==> src/rtl/fetch_prefetch_queue_pkg.sv <==
// Shared types and constants for the instruction prefetch queue.
// Optional performance counters are enabled with the PREFETCH_PERF_EN macro.
package prefetch_pkg;

  typedef enum logic [1:0] {
    IDLE = 2'd0,
    REQ  = 2'd1,
    WAIT = 2'd2,
    DROP = 2'd3
  } pf_state_t;

  typedef struct packed {
    logic [31:0] inst;
    logic [31:0] pc;
  } pf_entry_t;

  localparam logic [31:0] INST_BYTES = 32'd4;

  function automatic logic [31:0] next_pc(input logic [31:0] pc);
    return pc + INST_BYTES;
  endfunction

endpackage

==> src/rtl/fetch_prefetch_queue_if.sv <==
// Bus bundle between the prefetch queue, instruction memory, decode and fetch.
// Handshakes: a memory request transfers on the cycle imem_req & imem_gnt are both
// high, and the request holds imem_addr until then; an instruction transfers on the
// cycle inst_valid & inst_ready are both high, and the entry stays at the head until then.
interface fetch_prefetch_queue_if;
  logic        imem_req;
  logic [31:0] imem_addr;
  logic        imem_gnt;
  logic        imem_ack;
  logic [31:0] imem_rdata;
  logic        redirect;
  logic [31:0] redirect_pc;
  logic        inst_valid;
  logic        inst_ready;
  logic [31:0] inst;
  logic [31:0] inst_pc;
  logic [31:0] inst_pc4;

  modport master (
    output imem_req, imem_addr, inst_valid, inst, inst_pc, inst_pc4,
    input  imem_gnt, imem_ack, imem_rdata, redirect, redirect_pc, inst_ready
  );

  modport slave (
    input  imem_req, imem_addr, inst_valid, inst, inst_pc, inst_pc4,
    output imem_gnt, imem_ack, imem_rdata, redirect, redirect_pc, inst_ready
  );
endinterface

==> src/rtl/fetch_prefetch_queue_pf_fifo.sv <==
// Circular FIFO of {instruction, pc} entries with flush; the head is read straight
// from storage so the fetch outputs carry no extra register stage.
module pf_fifo
  import prefetch_pkg::*;
#(
  parameter int DEPTH = 4
) (
  input  logic                     clk,
  input  logic                     reset,
  input  logic                     push_i,
  input  pf_entry_t                push_data_i,
  input  logic                     pop_i,
  input  logic                     flush_i,
  output logic [$clog2(DEPTH):0]   count_o,
  output pf_entry_t                head_o
);

  localparam int AW = $clog2(DEPTH);
  localparam int CW = AW + 1;
  localparam logic [CW-1:0] FULL = CW'(DEPTH);

  pf_entry_t     mem_q [DEPTH];
  logic [AW-1:0] rd_ptr_q, rd_ptr_d;
  logic [AW-1:0] wr_ptr_q, wr_ptr_d;
  logic [CW-1:0] count_q, count_d;
  logic          do_push, do_pop;

  // Pop on empty is ignored; a push into a full FIFO only lands if a pop frees a slot.
  assign do_pop  = pop_i && (count_q != '0);
  assign do_push = push_i && ((count_q != FULL) || do_pop);

  always_comb begin
    rd_ptr_d = rd_ptr_q;
    wr_ptr_d = wr_ptr_q;
    count_d  = count_q;
    if (flush_i) begin
      rd_ptr_d = '0;
      wr_ptr_d = '0;
      count_d  = '0;
    end else begin
      if (do_push) wr_ptr_d = wr_ptr_q + 1'b1;
      if (do_pop)  rd_ptr_d = rd_ptr_q + 1'b1;
      if (do_push && !do_pop) count_d = count_q + 1'b1;
      if (!do_push && do_pop) count_d = count_q - 1'b1;
    end
  end

  always_ff @(posedge clk or negedge reset) begin
    if (!reset) begin
      rd_ptr_q <= '0;
      wr_ptr_q <= '0;
      count_q  <= '0;
      for (int i = 0; i < DEPTH; i++) mem_q[i] <= '0;
    end else begin
      rd_ptr_q <= rd_ptr_d;
      wr_ptr_q <= wr_ptr_d;
      count_q  <= count_d;
      if (do_push && !flush_i) mem_q[wr_ptr_q] <= push_data_i;
    end
  end

  assign count_o = count_q;
  assign head_o  = mem_q[rd_ptr_q];

endmodule

==> src/rtl/fetch_prefetch_queue.sv <==
// Sequential instruction prefetcher: one outstanding memory request, FIFO of fetched
// words, redirect flush. Define PREFETCH_PERF_EN to add stall/flush counters.
module fetch_prefetch_queue
  import prefetch_pkg::*;
#(
  parameter int          DEPTH    = 4,
  parameter logic [31:0] RESET_PC = 32'h0000_0000
) (
  input  logic                    clk,
  input  logic                    reset,
  fetch_prefetch_queue_if.master  bus,
  output pf_state_t               dbg_state_o
`ifdef PREFETCH_PERF_EN
  ,
  output logic [31:0]             perf_stall_cnt,
  output logic [31:0]             perf_flush_cnt
`endif
);

  localparam int CW = $clog2(DEPTH) + 1;
  localparam logic [CW-1:0] FULL = CW'(DEPTH);

  pf_state_t     state_q;
  logic [31:0]   fetch_pc_q;
  logic [31:0]   pending_pc_q;
  logic [31:0]   imem_addr_q;
  logic          imem_req_q;

  logic [CW-1:0] fifo_count;
  logic [CW-1:0] count_after;
  pf_entry_t     fifo_head;
  pf_entry_t     push_entry;
  logic          gnt, ack, redirect, push, pop, credit, inst_valid;
  logic [31:0]   target, fetch_pc_inc;

  assign gnt          = imem_req_q && bus.imem_gnt;
  assign ack          = bus.imem_ack;
  assign redirect     = bus.redirect;
  assign target       = bus.redirect_pc & ~32'd3;
  assign fetch_pc_inc = next_pc(fetch_pc_q);
  assign inst_valid   = (fifo_count != '0);

  assign push       = (state_q == WAIT) && ack && !redirect;
  assign pop        = inst_valid && bus.inst_ready && !redirect;
  assign push_entry = '{inst: bus.imem_rdata, pc: pending_pc_q};

  // Credit looks at the occupancy after this cycle's push/pop; in WAIT the pushed
  // word was the outstanding request, so no separate in-flight term is needed.
  assign count_after = fifo_count + CW'(push) - CW'(pop);
  assign credit      = (count_after < FULL);

  pf_fifo #(.DEPTH(DEPTH)) u_fifo (
    .clk         (clk),
    .reset       (reset),
    .push_i      (push),
    .push_data_i (push_entry),
    .pop_i       (pop),
    .flush_i     (redirect),
    .count_o     (fifo_count),
    .head_o      (fifo_head)
  );

  always_ff @(posedge clk or negedge reset) begin
    if (!reset) begin
      state_q      <= IDLE;
      fetch_pc_q   <= RESET_PC;
      pending_pc_q <= RESET_PC;
      imem_addr_q  <= RESET_PC;
      imem_req_q   <= 1'b0;
    end else if (redirect) begin
      fetch_pc_q <= target;
      imem_req_q <= 1'b0;
      unique case (state_q)
        IDLE: state_q <= IDLE;
        REQ:  state_q <= gnt ? DROP : REQ;
        WAIT, DROP: begin
          // An ack in the redirect cycle retires the stale request immediately.
          if (ack) begin
            state_q     <= REQ;
            imem_req_q  <= 1'b1;
            imem_addr_q <= target;
          end else begin
            state_q <= DROP;
          end
        end
        default: state_q <= IDLE;
      endcase
    end else begin
      unique case (state_q)
        IDLE: begin
          if (credit) begin
            state_q     <= REQ;
            imem_req_q  <= 1'b1;
            imem_addr_q <= fetch_pc_q;
          end
        end
        REQ: begin
          // imem_req is low here only for the cycle after a redirect dropped it.
          if (!imem_req_q) begin
            imem_req_q  <= 1'b1;
            imem_addr_q <= fetch_pc_q;
          end else if (gnt) begin
            state_q      <= WAIT;
            imem_req_q   <= 1'b0;
            pending_pc_q <= fetch_pc_q;
          end
        end
        WAIT: begin
          if (ack) begin
            fetch_pc_q <= fetch_pc_inc;
            if (credit) begin
              state_q     <= REQ;
              imem_req_q  <= 1'b1;
              imem_addr_q <= fetch_pc_inc;
            end else begin
              state_q <= IDLE;
            end
          end
        end
        DROP: begin
          if (ack) begin
            state_q     <= REQ;
            imem_req_q  <= 1'b1;
            imem_addr_q <= fetch_pc_q;
          end
        end
        default: state_q <= IDLE;
      endcase
    end
  end

  assign bus.imem_req   = imem_req_q;
  assign bus.imem_addr  = imem_addr_q;
  assign bus.inst_valid = inst_valid;
  assign bus.inst       = fifo_head.inst;
  assign bus.inst_pc    = fifo_head.pc;
  assign bus.inst_pc4   = next_pc(fifo_head.pc);
  assign dbg_state_o    = state_q;

`ifdef PREFETCH_PERF_EN
  logic [31:0] stall_cnt_q;
  logic [31:0] flush_cnt_q;

  always_ff @(posedge clk or negedge reset) begin
    if (!reset) begin
      stall_cnt_q <= '0;
      flush_cnt_q <= '0;
    end else begin
      if (bus.inst_ready && !inst_valid && (stall_cnt_q != '1)) stall_cnt_q <= stall_cnt_q + 32'd1;
      if (redirect && (flush_cnt_q != '1)) flush_cnt_q <= flush_cnt_q + 32'd1;
    end
  end

  assign perf_stall_cnt = stall_cnt_q;
  assign perf_flush_cnt = flush_cnt_q;
`endif

endmodule
==> src/flat_wrapper.sv <==
// flat-port wrapper written by rule: the top's interface ports become plain ports
module fetch_prefetch_queue_flat import prefetch_pkg::*;
#(
  parameter int          DEPTH    = 4,
  parameter logic [31:0] RESET_PC = 32'h0000_0000
)
  (clk, reset, dbg_state_o, bus_imem_req, bus_imem_addr, bus_inst_valid, bus_inst, bus_inst_pc, bus_inst_pc4, bus_imem_gnt, bus_imem_ack, bus_imem_rdata, bus_redirect, bus_redirect_pc, bus_inst_ready);
  fetch_prefetch_queue_if bus_i ();
  input  logic clk;
  input  logic reset;
  output pf_state_t dbg_state_o;
  output wire logic [$bits(bus_i.imem_req)-1:0] bus_imem_req;
  output wire logic [$bits(bus_i.imem_addr)-1:0] bus_imem_addr;
  output wire logic [$bits(bus_i.inst_valid)-1:0] bus_inst_valid;
  output wire logic [$bits(bus_i.inst)-1:0] bus_inst;
  output wire logic [$bits(bus_i.inst_pc)-1:0] bus_inst_pc;
  output wire logic [$bits(bus_i.inst_pc4)-1:0] bus_inst_pc4;
  input wire logic [$bits(bus_i.imem_gnt)-1:0] bus_imem_gnt;
  input wire logic [$bits(bus_i.imem_ack)-1:0] bus_imem_ack;
  input wire logic [$bits(bus_i.imem_rdata)-1:0] bus_imem_rdata;
  input wire logic [$bits(bus_i.redirect)-1:0] bus_redirect;
  input wire logic [$bits(bus_i.redirect_pc)-1:0] bus_redirect_pc;
  input wire logic [$bits(bus_i.inst_ready)-1:0] bus_inst_ready;
  assign bus_imem_req = bus_i.imem_req;
  assign bus_imem_addr = bus_i.imem_addr;
  assign bus_inst_valid = bus_i.inst_valid;
  assign bus_inst = bus_i.inst;
  assign bus_inst_pc = bus_i.inst_pc;
  assign bus_inst_pc4 = bus_i.inst_pc4;
  assign bus_i.imem_gnt = bus_imem_gnt;
  assign bus_i.imem_ack = bus_imem_ack;
  assign bus_i.imem_rdata = bus_imem_rdata;
  assign bus_i.redirect = bus_redirect;
  assign bus_i.redirect_pc = bus_redirect_pc;
  assign bus_i.inst_ready = bus_inst_ready;
  fetch_prefetch_queue #(.DEPTH(DEPTH), .RESET_PC(RESET_PC)) u_core (.clk(clk), .reset(reset), .bus(bus_i), .dbg_state_o(dbg_state_o));
endmodule
==> config.mk <==
export PLATFORM = asap7
export DESIGN_NAME = fetch_prefetch_queue_flat
export DESIGN_NICKNAME = d
export VERILOG_FILES = /design/src/rtl/fetch_prefetch_queue_pkg.sv /design/src/rtl/fetch_prefetch_queue_if.sv /design/src/rtl/fetch_prefetch_queue_pf_fifo.sv /design/src/rtl/fetch_prefetch_queue.sv /design/src/flat_wrapper.sv
export SDC_FILE = /design/constraint.sdc
export NUM_CORES = 1
export LEC_CHECK = 0
export BUFFER_PORTS_ARGS = -buffer_cell BUFx3_ASAP7_75t_R
export CELL_PAD_IN_SITES_DETAIL_PLACEMENT = 1
export CELL_PAD_IN_SITES_GLOBAL_PLACEMENT = 1
export CORE_ASPECT_RATIO = 0.8
export CORE_MARGIN = 1.2
export CORE_UTILIZATION = 49
export CORNER = BC
export DETAILED_ROUTE_END_ITERATION = 12
export PLACE_DENSITY_LB_ADDON = 0.1
export SLEW_MARGIN = 0
export SYNTH_ARGS = -nofsm -noshare
export SYNTH_HDL_FRONTEND = slang
export SYNTH_SLANG_ARGS = --single-unit
==> constraint.sdc <==
# times in ps, capacitances in fF
create_clock -name clk -period 320 [get_ports clk]
set_input_delay 16 -clock clk [delete_from_list [all_inputs] [get_ports clk]]
set_output_delay 16 -clock clk [all_outputs]
set_load 0.5 [all_outputs]
Word level (Yosys, flattened, before mapping)
Index checks and enable logic that the tools add are counted.
Storage, ports and cells
  flip-flop bits (word level): 362
  bits of input ports: 70
  output and inout bits: 132
  word-level logic and storage cells: 119
Cells by class
  add/subtract/negate cells: 8
  $lt $le $gt $ge: 4
  eq/ne operators: 15
  mux-type cells: 45
  bitwise gates (word level): 3
  reductions and logical operators: 28
Operators by type and width (number)
  2-to-1 mux 32 bit: 11
  bitwise mux 256 bit: 1
  2-to-1 mux 64 bit: 3
  binary-select mux 64 bit (select 2 bit): 1
  demux 64 bit (select 2 bit): 1
  one-hot mux 32 bit (4 select lines): 1
  adder 32 x 3 -> 32 bit, second input constant: 2
  2-to-1 mux 2 bit: 12
  inequality test 3 x 2 -> 1 bit, second input constant: 4
  inequality test 3 bit, second input constant: 4
  logical AND 1 bit: 11
  2-to-1 mux 1 bit: 9
  2-to-1 mux 3 bit: 3
  one-hot mux 2 bit (4 select lines): 1
  nonzero test 2 bit: 4
  AND reduction 7 bit: 1
  greater-or-equal comparator 3 bit, second input constant: 2
  inequality test 2 bit, second input constant: 3
  NOT 2 -> 3 bit: 2
  one-hot mux 2 bit (3 select lines): 1
  nonzero test 3 bit: 2
  AND reduction 5 bit: 1
  adder 2 x 1 -> 2 bit, second input constant: 2
  == test 2 bit, second input constant: 2
  16 further kinds: 19

Depth between registers and ports, before layout
Gate-level depths: netlist (run 1).
  depth after elaboration: 10
  depth in mapped cells: 12
  gate-level depth less buffers: 7

Modules after synthesis
A second synthesis (run 1) with hierarchy kept.
Unflattened totals
  cell total of the unflattened synthesis: 2133
  area total of the unflattened synthesis: 296.076 um^2
By module, submodules not included
  pf_fifo: times used 1, cells each 1458, area each 203.668 um^2, seq. area each 99.698 um^2
  fetch_prefetch_queue: times used 1, cells each 675, area each 92.408 um^2, seq. area each 35.634 um^2

Least setup slack after synthesis (run 1)
No wires, ideal clock.
  path kind: register to output
  start point: reg u_core.u_fifo.rd_ptr_q[1]
  end point: out bus_inst_pc4[30]
  data arrival time: 268.4 ps
  data required time: 304.0 ps
  setup slack: 35.6 ps
  cell stages (with the launch flop): 11
  buffers on the path: 3
  path through: DFFASRHQNx1 -> INVx1 -> BUFx2 -> OA211x2 -> OA222x2 -> AND4x1 -> BUFx3 -> AND2x2 -> BUFx4f -> AND3x1 -> XOR2x2
Between the ends
  word-level cells in the longest chain between the ends: 5
Ends and longest elaborated chain
  start, declared: RTL line fetch_prefetch_queue_pf_fifo.sv:23  | logic [AW-1:0] rd_ptr_q, rd_ptr_d;
  start signal, assigned: RTL line fetch_prefetch_queue_pf_fifo.sv:55  | rd_ptr_q <= rd_ptr_d;
  NOT 2 -> 3 bit (not written as such): RTL line fetch_prefetch_queue_pf_fifo.sv:63  | assign head_o = mem_q[rd_ptr_q];
  binary-select mux 64 bit (select 2 bit): RTL line fetch_prefetch_queue_pf_fifo.sv:63
  2-to-1 mux 64 bit (not written as such) (2 in a row): RTL line fetch_prefetch_queue_pf_fifo.sv:63
  adder 32 x 3 -> 32 bit: RTL line fetch_prefetch_queue_pkg.sv:20  | return pc + INST_BYTES;
  end, declared: RTL line flat_wrapper.sv:17  | output wire logic [$bits(bus_i.inst_pc4)-1:0] bus_inst_pc4;
Every way passes these cells. The select of a mux whose other input is x is not followed.

Worst setup path in the final report (run 1)
  start point: reg u_core.u_fifo.rd_ptr_q[0]
  end point: out bus_inst_pc4[19]
Same word-level chain as after synthesis.

==> impl_metrics.csv, run 1 <==
group,metric,value,unit
route,wl_m3,3644,microns
yosys,synth_area_leader_cell,"DFFASRHQNx1",
place,place_area,311.2,sq um
outcome,status,"complete, but fails checks",
yosys,yosys_register_bits,349,
final_layout,area_delta_synth_final,24.57,%
power,swShare,0.3302,
yosys,yosysTopAreaCellShare,0.4745,
setup_path,cp_max_fo,8,
power,peakVddDrop,0.006956,V
setup_path,reg2reg_depth,8,
route,m4_length,675,microns
floorplanning,start_util,0.4973,
sta,setup_viol,26,
route,wl_per_cell,2.434,microns
hold_path,hold_depth,5,
floorplanning,coreArea,560.7,sq um
place,hpwl,4546,microns
sta,holdWs,4.901,ps
place,portBuffers,195,
place,gp_congestion,0.5527,
setup_path,critPathKind,"flip-flop to output port",
floorplanning,ios,202,
cts,root_buffer,"BUFx8",
route,vias,21190,
setup_path,required,304,ps
setup_path,path_cells,"BUFx6f, BUFx12f, NAND2x1, OA211x2, OA222x2, AND4x2, BUFx6f, AND3x1, AND2x2, XOR2x2, BUFx3",
route,dr.pass1.iters,4,
yosys,synth_commonest_cells,"DFFASRHQNx1 (349), AO21x1 (208), NAND2x1 (180)",
setup_path,path_common_cell,"BUFx6f",
grt,grt_pass1_wl,11070,microns
cts,cts.sinks,349,
grt,top_usage_layer,"M2",
yosys,async_reset_ff_frac,1.000,
setup_path,slowest_stage,"DFFASRHQNx1",
route,drc,0,
run,max-cap-violations,0,
cts,clk_latency,71,ps
sta,fin_crit,361.7,ps
yosys,synth-adder-area-share,0,
power,share_comb_of_total_power,0.391,
setup_path,endpoint_kind,"output port",
yosys,ys_seq_area_frac,0.4745,
grt,grt_max_degree,82,
grt,grt_usage,0.1233,
grt,m2_usage,0.2989,
sta,slew_headroom,0.2654,
cts,cts_tree,"built",
hold_path,holdCritPathClass,"input pin to flip-flop",
yosys,synthMostInstantiatedCell,"DFFASRHQNx1",
route,drtIter0Drc,441,
yosys,synth_compound_area_frac,0.2305,
yosys,syn-cell-area,278.8,sq um
power,netSwitchingPower,1.857,mW
floorplanning,die_w,29.07,microns
final_layout,final_area,347.3,sq um
yosys,synth_comb_area_leader,"compound AO/OA/AOI/OAI gates",
sta,finClkSkew,7.943,ps
grt,gr-usage-m4,0.02207,
route,wl_m2,2668,microns
yosys,synthTopCellsByArea,"DFFASRHQNx1 (47%), AO21x1 (6.5%), NAND2x1 (5.6%)",
outcome,violations,"negative setup slack",
power,clockPowerShare,0.218,
setup_path,max_stage_delay,47,ps
yosys,ys_warn_count,1,
sta,slew_viol_final,0,
cts,path_clk_slew,14,ps
yosys,yosys.area_share.simple,0.1920,
power,seqPwrFrac,0.391,
route,vias_per_cell,7.199,
floorplanning,die_h,23.73,microns
power,p_per_area,16190,mW/mm^2
sta,finalCritPeriodShare,1.130,
power,p_int,3.766,mW
cts,h-tree-depth,1,
route,drt_wl_total,7165,microns
sta,worst_slack,-41.71,ps
yosys,yosysUniqueCellTypes,35,
power,p_leak,210.3,nW
yosys,synth_xor_xnor_area_share,0.03415,
cts,cts_buffer_depth,3,
grt,grt_overflow,0,
grt,first_global_vias,19980,
grt,grt_util_m3,0.2625,
sta,fmax,2765,MHz
final_layout,layout.nets,2805,
setup_path,cp-start-kind,"flip-flop",
cts,cts_buffers,19,
yosys,syn_inst,1934,
yosys,syn-mean-instance-area,0.1442,sq um
final_layout,antennaDiodeCount,0,
route,drtAntennaViolNets,0,
sta,worst_pin_slew,235.1,ps
yosys,synth_flop_cell,"DFFASRHQNx1",
sta,rsz0062_at_grt,"yes",
setup_path,arrival,346,ps
floorplanning,placementRows,78,
sta,hold_viol,0,
floorplanning,die_area,689.9,sq um
final_layout,drive_gt1_frac,0.4025,
-- critical path, delay by kind of cell (launching register included) --
kind            cells  cell delay [ps]
xor+xnor            1               23
simple gates        4               79
compound gates      2               49
flops               1               47
buf+inv             4               70
-- layout by cell type (no fill, tap or decap), types with 5 or more instances in the layout --
cell type    count
BUFx16f         17
DFFASRHQNx1    349
INVx1          145
NOR2x1         128
BUFx12f          8
AOI21x1        132
XNOR2x2         35
OR2x2           67
AND3x2           6
OA21x2          86
AND3x1          21
OAI21x1         62
OA211x2        107
OR3x1           33
NAND2x2          6
BUFx2          310
AO21x1         206
BUFx6f          24
BUFx8            8
OA222x2          5
TIEHIx1        349
AND2x2         129
XOR2x2          20
BUFx3          247
NAND2x1        174
OR5x1            8
OR4x1           14
-- metrics by stage --
stage | setup WS [ps] | util | setup TNS [ps] | power (mW) | std cells
final | -41.71 | 0.6195 | -770.0 | 5.623 | 2944
after global routing | -51.29 | 0.6195 | -1029 | 5.796 | 2944
after CTS | -41.59 | 0.6162 | -924.7 | 5.559 | 2933
after detailed placement | 15.84 | 0.5550 | 0 | 4.169 | 2575
after global placement | 14.87 | 0.5550 | 0 | 4.141 | 2575
after floorplan | 35.59 | - | 0 | 3.415 | 2285
-- cell families after synthesis --
group                  count (synthesis)
flip-flops                           349
AND/OR/NAND/NOR                      603
buffers and inverters                312
other                                  2
XOR/XNOR                              59
AO/OA/AOI/OAI                        609
-- sequential cells by signal, indices dropped and copies added (netlist names), 2 cells and up --
| signal | flops |
|---|---|
| u_core.bus.imem_addr | 31 |
| u_core.fetch_pc_q | 30 |
| u_core.pending_pc_q | 30 |
| u_core.u_fifo.rd_ptr_q | 2 |
| u_core.u_fifo.mem_q | 248 |
| u_core.u_fifo.wr_ptr_q | 2 |
| u_core.u_fifo.count_o | 3 |
| u_core.dbg_state_o | 2 |
-- path summary, 6_finish.rpt --
kind | start | end | slack [ps]
max in group asynchronous | reset | u_core.u_fifo.mem_q[241]$_DFFE_PN0P_ | 243
worst min register to register | u_core.bus.imem_addr[17]$_DFFE_PN0P_ | u_core.bus.imem_addr[17]$_DFFE_PN0P_ | 39
worst max-delay path | u_core.u_fifo.rd_ptr_q[0]$_DFFE_PN0P_ | bus_inst_pc4[19] | -42
worst min-delay path | bus_inst_ready | u_core.u_fifo.count_o[1]$_DFFE_PN0P_ | 5
min in group asynchronous | reset | u_core.u_fifo.mem_q[169]$_DFFE_PN0P_ | 8
worst max register to register | u_core.fetch_pc_q[3]$_DFFE_PN0P_ | u_core.fetch_pc_q[26]$_DFFE_PN0P_ | 6
-- layout make-up --
cell class	count	area (sq um)
Fill cell	4182	213.3
Sequential cell	349	132.3
Multi-Input combinational cell	1271	128.7
Timing Repair Buffer	594	50.77
Tie cell	353	15.44
Clock buffer	27	7.028
Inverter	147	6.459
Tap cell	196	5.715
Clock inverter	7	0.8894
-- metal layers --
layer	up-vias	share of wire
M6	0	0
M2	12160	0.37
M7	-	0
M4	165	0.094
M3	1252	0.51
M5	0	0.025
M1	7621	-
-- power groups by stage --
stage               clock, mW  combinational, mW  sequential [mW]
finish                   1.23               2.20             2.20
CTS                      1.24               2.13             2.19
global route             1.28               2.30             2.22
global placement            0               1.92             2.22
detailed placement          0               1.94             2.23
floorplan                   0               1.26             2.16
-- what timing repair did --
action	in CTS	in global routing
setup buffers	13	11
pin swaps	17	13
gates cloned	3	1
hold endpoints to repair	272	0
resized for setup	42	22
hold buffers	308	0
endpoints found under the setup margin	25	56
No activity file was read; power rests on OpenSTA's default activity.
==> run 2: changes to the inputs <==
- CORE_UTILIZATION: 49 -> 50
- CTS_BUF_LIST: default -> BUFx4_ASAP7_75t_R BUFx8_ASAP7_75t_R
==> impl_metrics.csv, run 2 (synthesis results as in run 1) <==
group,metric,value,unit
final_layout,final_cell_mix,"DFFASRHQNx1 (349), TIEHIx1 (349), BUFx2 (292), BUFx3 (256), AO21x1 (204)",
power,peakVddDrop,0.006020,V
sta,fin_crit,353.7,ps
route,drc,0,
grt,gr-usage-m4,0.02406,
route,drtAntennaViolNets,0,
grt,grt_max_degree,96,
cts,cts_buffers,40,
cts,h-tree-depth,2,
route,vias_per_cell,7.151,
setup_path,reg2reg_depth,8,
sta,worst_slack,-33.66,ps
floorplanning,die_area,677.4,sq um
setup_path,cp_max_fo,7,
final_layout,top_register,"u_core.u_fifo.mem_q",
place,place_area,311.9,sq um
route,dr.pass1.iters,4,
final_layout,fin_cells,2974,
sta,slew_headroom,-0.03969,
grt,m2_usage,0.3034,
final_layout,register_area,132.3,sq um
sta,setup_viol,24,
power,p_per_area,16700,mW/mm^2
power,p_int,3.969,mW
cts,cts_tree,"built",
sta,finalSetupTns,-526.0,ps
sta,worst_pin_slew,332.7,ps
final_layout,final_area,349.7,sq um
place,place_inst,2581,
grt,grt_util_m3,0.2590,
grt,grt_usage,0.1250,
power,p_leak,211.3,nW
grt,first_global_vias,20350,
sta,finClkSkew,4.443,ps
setup_path,arrival,338,ps
sta,rsz0062_at_grt,"yes",
route,vias,21270,
route,wl_m2,2639,microns
setup_path,endpoint_kind,"output port",
sta,finalCritPeriodShare,1.105,
final_layout,antennaDiodeCount,0,
cts,cts_buffer_depth,3,
floorplanning,die_h,23.52,microns
floorplanning,start_util,0.5089,
route,wl_m3,3591,microns
floorplanning,placementRows,77,
power,swShare,0.3203,
final_layout,layout.nets,2824,
sta,slew_viol_final,29,
hold_path,holdCritPathClass,"input pin to flip-flop",
power,seqPwrFrac,0.380,
grt,top_usage_layer,"M2",
floorplanning,ios,202,
route,drtIter0Drc,470,
route,drt_wl_total,7164,microns
sta,fmax,2828,MHz
floorplanning,coreArea,547.9,sq um
outcome,status,"complete, but fails checks",
route,wl_per_cell,2.409,microns
run,max-cap-violations,0,
place,hpwl,4468,microns
sta,hold_viol,0,
cts,root_buffer,"BUFx8",
cts,path_clk_slew,12,ps
setup_path,cp-start-kind,"flip-flop",
route,m4_length,727,microns
power,netSwitchingPower,1.871,mW
power,share_comb_of_total_power,0.380,
final_layout,drive_gt1_frac,0.4096,
setup_path,required,304,ps
final_layout,fillers,4107,
place,portBuffers,195,
power,clockPowerShare,0.241,
cts,cts.sinks,349,
outcome,violations,"max-slew violations, negative setup slack",
cts,clk_latency,65,ps
power,power,5.840,mW
hold_path,hold_depth,5,
place,gp_congestion,0.5679,
grt,grt_pass1_wl,11100,microns
setup_path,critPathKind,"flip-flop to output port",
grt,grt_overflow,0,
final_layout,largest_register_ff_count,248,
place,dp_slack,17.30,ps
final_layout,multi_input_area,128.8,sq um
final_layout,area_delta_synth_final,25.45,%
floorplanning,die_w,28.80,microns
-- run 2: area by class of cell --
cell class,count,share of cell area
Inverter,147,0.01847
Multi-Input combinational cell,1271,0.3682
Tie cell,353,0.04415
Clock buffer,64,0.02910
Clock inverter,5,0.001042
Tap cell,193,0.01609
Timing Repair Buffer,592,0.1447
Sequential cell,349,0.3783
-- run 2: path summary, 6_finish.rpt --
path,start,endpoint,slack [ps]
max,u_core.u_fifo.rd_ptr_q[0]$_DFFE_PN0P_,bus_inst_pc4[19],-34
min,bus_imem_rdata[3],u_core.u_fifo.mem_q[227]$_DFFE_PN0P_,4
max reg2reg,u_core.u_fifo.count_o[1]$_DFFE_PN0P_,u_core.u_fifo.mem_q[161]$_DFFE_PN0P_,30
min reg2reg,u_core.bus.imem_addr[17]$_DFFE_PN0P_,u_core.bus.imem_addr[17]$_DFFE_PN0P_,40
max in group asynchronous,reset,u_core.u_fifo.mem_q[43]$_DFFE_PN0P_,204
min in group asynchronous,reset,u_core.bus.imem_addr[1]$_DFFE_PN0P_,10
-- run 2: power by group through the flow --
stage          registers (mW)  logic (mW)  clock network [mW]
3_3_place_gp             2.23        1.93                   0
6_report                 2.22        2.22                1.41
5_1_grt                  2.23        2.32                1.47
2_1_floorplan            2.16        1.26                   0
3_5_place_dp             2.24        1.95                   0
4_1_cts                  2.21        2.09                1.42
-- run 2: stage by stage --
step           hold WS (ps)    util
2_1_floorplan       -0.9035       -
5_1_grt              0.6299  0.6384
3_5_place_dp          17.51  0.5693
4_1_cts              0.3938  0.6311
6_report              4.489  0.6384
3_3_place_gp          17.84  0.5693
-- run 2: critical path: stages (launching register included) --
cell	delay, ps
DFFASRHQNx1	46
BUFx6f	21
BUFx12f	18
BUFx6f	14
NAND2x1	8
OA211x2	21
OA22x2	18
AND4x2	33
BUFx6f	16
AND3x1	20
AND2x2	17
XOR2x2	23
BUFx3	11
-- run 2: timing repair --
item	CTS	global route
endpoints found under the hold margin	293	0
setup buffers	5	21
hold buffers	293	0
cloned	2	4
endpoints found under the setup margin	49	40
pin swaps	3	15
-- run 2: layer usage --
metal / part of all wire / vias up
M1: - / 7672
M2: 0.37 / 11970
M3: 0.50 / 1433
M4: 0.10 / 191
M5: 0.028 / 2
M6: 0 / 0
M7: 0 / -
==> run 3: changes to the inputs <==
- CELL_PAD_IN_SITES_DETAIL_PLACEMENT: 1 -> 2
- CELL_PAD_IN_SITES_GLOBAL_PLACEMENT: 1 -> 2
- CORE_UTILIZATION: 50 -> 42
==> impl_metrics.csv, run 3 (synthesis results as in run 1) <==
group,metric,value,unit
setup_path,crit_start,"u_core.u_fifo.rd_ptr_q[0]$_DFFE_PN0P_",
power,share_comb_of_total_power,0.368,
route,drtAntennaViolNets,0,
setup_path,endpoint_kind,"output port",
setup_path,r2r-start,"u_core.u_fifo.count_o[1]$_DFFE_PN0P_",
floorplanning,die_h,25.44,microns
setup_path,path_cells,"BUFx6f, BUFx12f, NAND2x1, OA211x2, OA22x2, AND5x2, AND2x4, AND4x1, XOR2x2, BUFx3",
power,peakVddDrop,0.004208,V
route,dr.pass1.iters,4,
cts,cts_buffers,41,
cts,cts_tree,"built",
sta,finalSetupTns,-375.6,ps
floorplanning,placementRows,84,
place,portBuffers,195,
route,vias,21380,
route,vias_per_cell,7.264,
route,drc,0,
power,p_leak,205.2,nW
floorplanning,die_w,31.21,microns
setup_path,cp-start-kind,"flip-flop",
final_layout,largest_register_ff_count,248,
sta,slew_viol_final,0,
final_layout,final_cell_mix,"DFFASRHQNx1 (349), TIEHIx1 (349), BUFx2 (281), BUFx3 (229), AO21x1 (205)",
cts,path_clk_slew,12,ps
floorplanning,die_area,794.0,sq um
sta,worst_pin_slew,230.6,ps
sta,rsz0062_at_grt,"yes",
final_layout,top_register,"u_core.u_fifo.mem_q",
power,seqPwrFrac,0.384,
place,gp_congestion,0.5685,
cts,clk_latency,66,ps
sta,fin_crit,353.9,ps
hold_path,hold_depth,5,
final_layout,fin_util,0.5301,
sta,finalCritPeriodShare,1.106,
place,dp_slack,20.44,ps
sta,fmax,2825,MHz
power,p_per_area,16630,mW/mm^2
setup_path,slowest_stage,"DFFASRHQNx1",
final_layout,fillers,4399,
cts,h-tree-depth,2,
final_layout,area_delta_synth_final,23.88,%
hold_path,holdCritPathClass,"input pin to flip-flop",
floorplanning,ios,202,
floorplanning,coreArea,651.6,sq um
sta,setup_viol,22,
setup_path,required,304,ps
sta,hold_viol,0,
power,swShare,0.3213,
setup_path,critPathKind,"flip-flop to output port",
cts,cts_buffer_depth,3,
grt,grt_usage,0.1188,
cts,cts.sinks,349,
route,drtIter0Drc,426,
setup_path,reg2reg_depth,8,
sta,worst_slack,-33.94,ps
power,netSwitchingPower,1.845,mW
place,hpwl,4856,microns
sta,slew_headroom,0.2792,
grt,first_global_vias,20760,
final_layout,layout.nets,2779,
setup_path,arrival,338,ps
power,clockPowerShare,0.248,
setup_path,worstSetupEndpoint,"bus_inst_pc4[31]",
power,p_int,3.897,mW
cts,root_buffer,"BUFx8",
power,power,5.743,mW
route,wl_per_cell,2.673,microns
outcome,status,"complete, but fails checks",
run,max-cap-violations,0,
floorplanning,start_util,0.4279,
setup_path,r2r_slack,19,ps
grt,grt_max_degree,85,
setup_path,cp_max_fo,21,
grt,grt_pass1_wl,12030,microns
final_layout,antennaDiodeCount,0,
final_layout,drive_gt1_frac,0.3981,
outcome,violations,"negative setup slack",
grt,grt_overflow,0,
setup_path,r2r-end,"u_core.u_fifo.mem_q[175]$_DFFE_PN0P_",
sta,finClkSkew,4.783,ps
setup_path,max_stage_delay,46,ps
route,drt_wl_total,7869,microns
-- run 3: cell count changes in the layout (fill, tap and decap cells not counted), moves of 3 or more --
cell    delta
BUFx2     -11
BUFx3     -27
INVx3      -3
BUFx6f     -9
BUFx4      +3
-- run 3: metrics by stage --
| stage | cell area, sq um | std cells | hold WS (ps) |
|---|---|---|---|
| 6_report | 345.4 | 2944 | 4.535 |
| 5_1_grt | 345.4 | 2944 | 0.8381 |
| 4_1_cts | 344.9 | 2941 | 0.04921 |
| 3_5_place_dp | 311.5 | 2585 | 26.25 |
| 3_3_place_gp | 311.5 | 2585 | 24.71 |
| 2_1_floorplan | 294.2 | 2285 | -0.9035 |
-- run 3: worst min path at each step --
stage                             from                                    to
finish              bus_imem_rdata[27]  u_core.u_fifo.mem_q[187]$_DFFE_PN0P_
global route         bus_imem_rdata[1]  u_core.u_fifo.mem_q[161]$_DFFE_PN0P_
CTS                 bus_imem_rdata[27]  u_core.u_fifo.mem_q[187]$_DFFE_PN0P_
detailed placement               reset     u_core.fetch_pc_q[11]$_DFFE_PN0P_
global placement                 reset     u_core.fetch_pc_q[11]$_DFFE_PN0P_
floorplan                        reset  u_core.bus.imem_addr[10]$_DFFE_PN0P_
-- run 3: power groups by stage --
stage	sequential [mW]	combinational [mW]	clock, mW
final	2.20	2.11	1.42
after global routing	2.22	2.22	1.49
after CTS	2.20	2.10	1.43
after detailed placement	2.23	1.95	0
after global placement	2.22	1.93	0
after floorplan	2.16	1.26	0
-- run 3: timing repair --
item	in CTS	in global routing
pin swaps	5	0
hold buffers	281	0
resized for setup	30	5
endpoints found under the setup margin	26	23
setup buffers	5	2
cloned	3	1
hold endpoints to repair	260	0
-- run 3: final cells by class --
| class | count | area (sq um) | share of cell area |
|---|---|---|---|
| clock buffer | 66 | 10.45 | 0.03027 |
| clock inverter | 1 | 0.05832 | 0.0001689 |
| inverter | 147 | 6.474 | 0.01874 |
| multi-input combinational | 1271 | 128.4 | 0.3718 |
| sequential | 349 | 132.3 | 0.3830 |
| tap | 211 | 6.153 | 0.01781 |
| tie | 353 | 15.44 | 0.04470 |
| timing repair buffer | 546 | 46.09 | 0.1334 |
-- run 3: worst max-delay path, delay by kind of cell (launching register included) --
family                    cells  cell delay [ps]
DFF                           1               46
buffers and inverters         3               54
AOI/OAI and AO/OA             2               42
and+or+nand+nor               4               93
xor gates and xnor gates      1               27
-- run 3: metal layers --
layer / wire [microns] / global-route usage / vias up
M1: - / - / 7580
M2: 3089 / 0.2835 / 12470
M3: 3976 / 0.2518 / 1122
M4: 590 / 0.02081 / 216
M5: 213 / 0.02161 / 0
M6: 0 / 0 / 0
M7: 0 / 0 / -
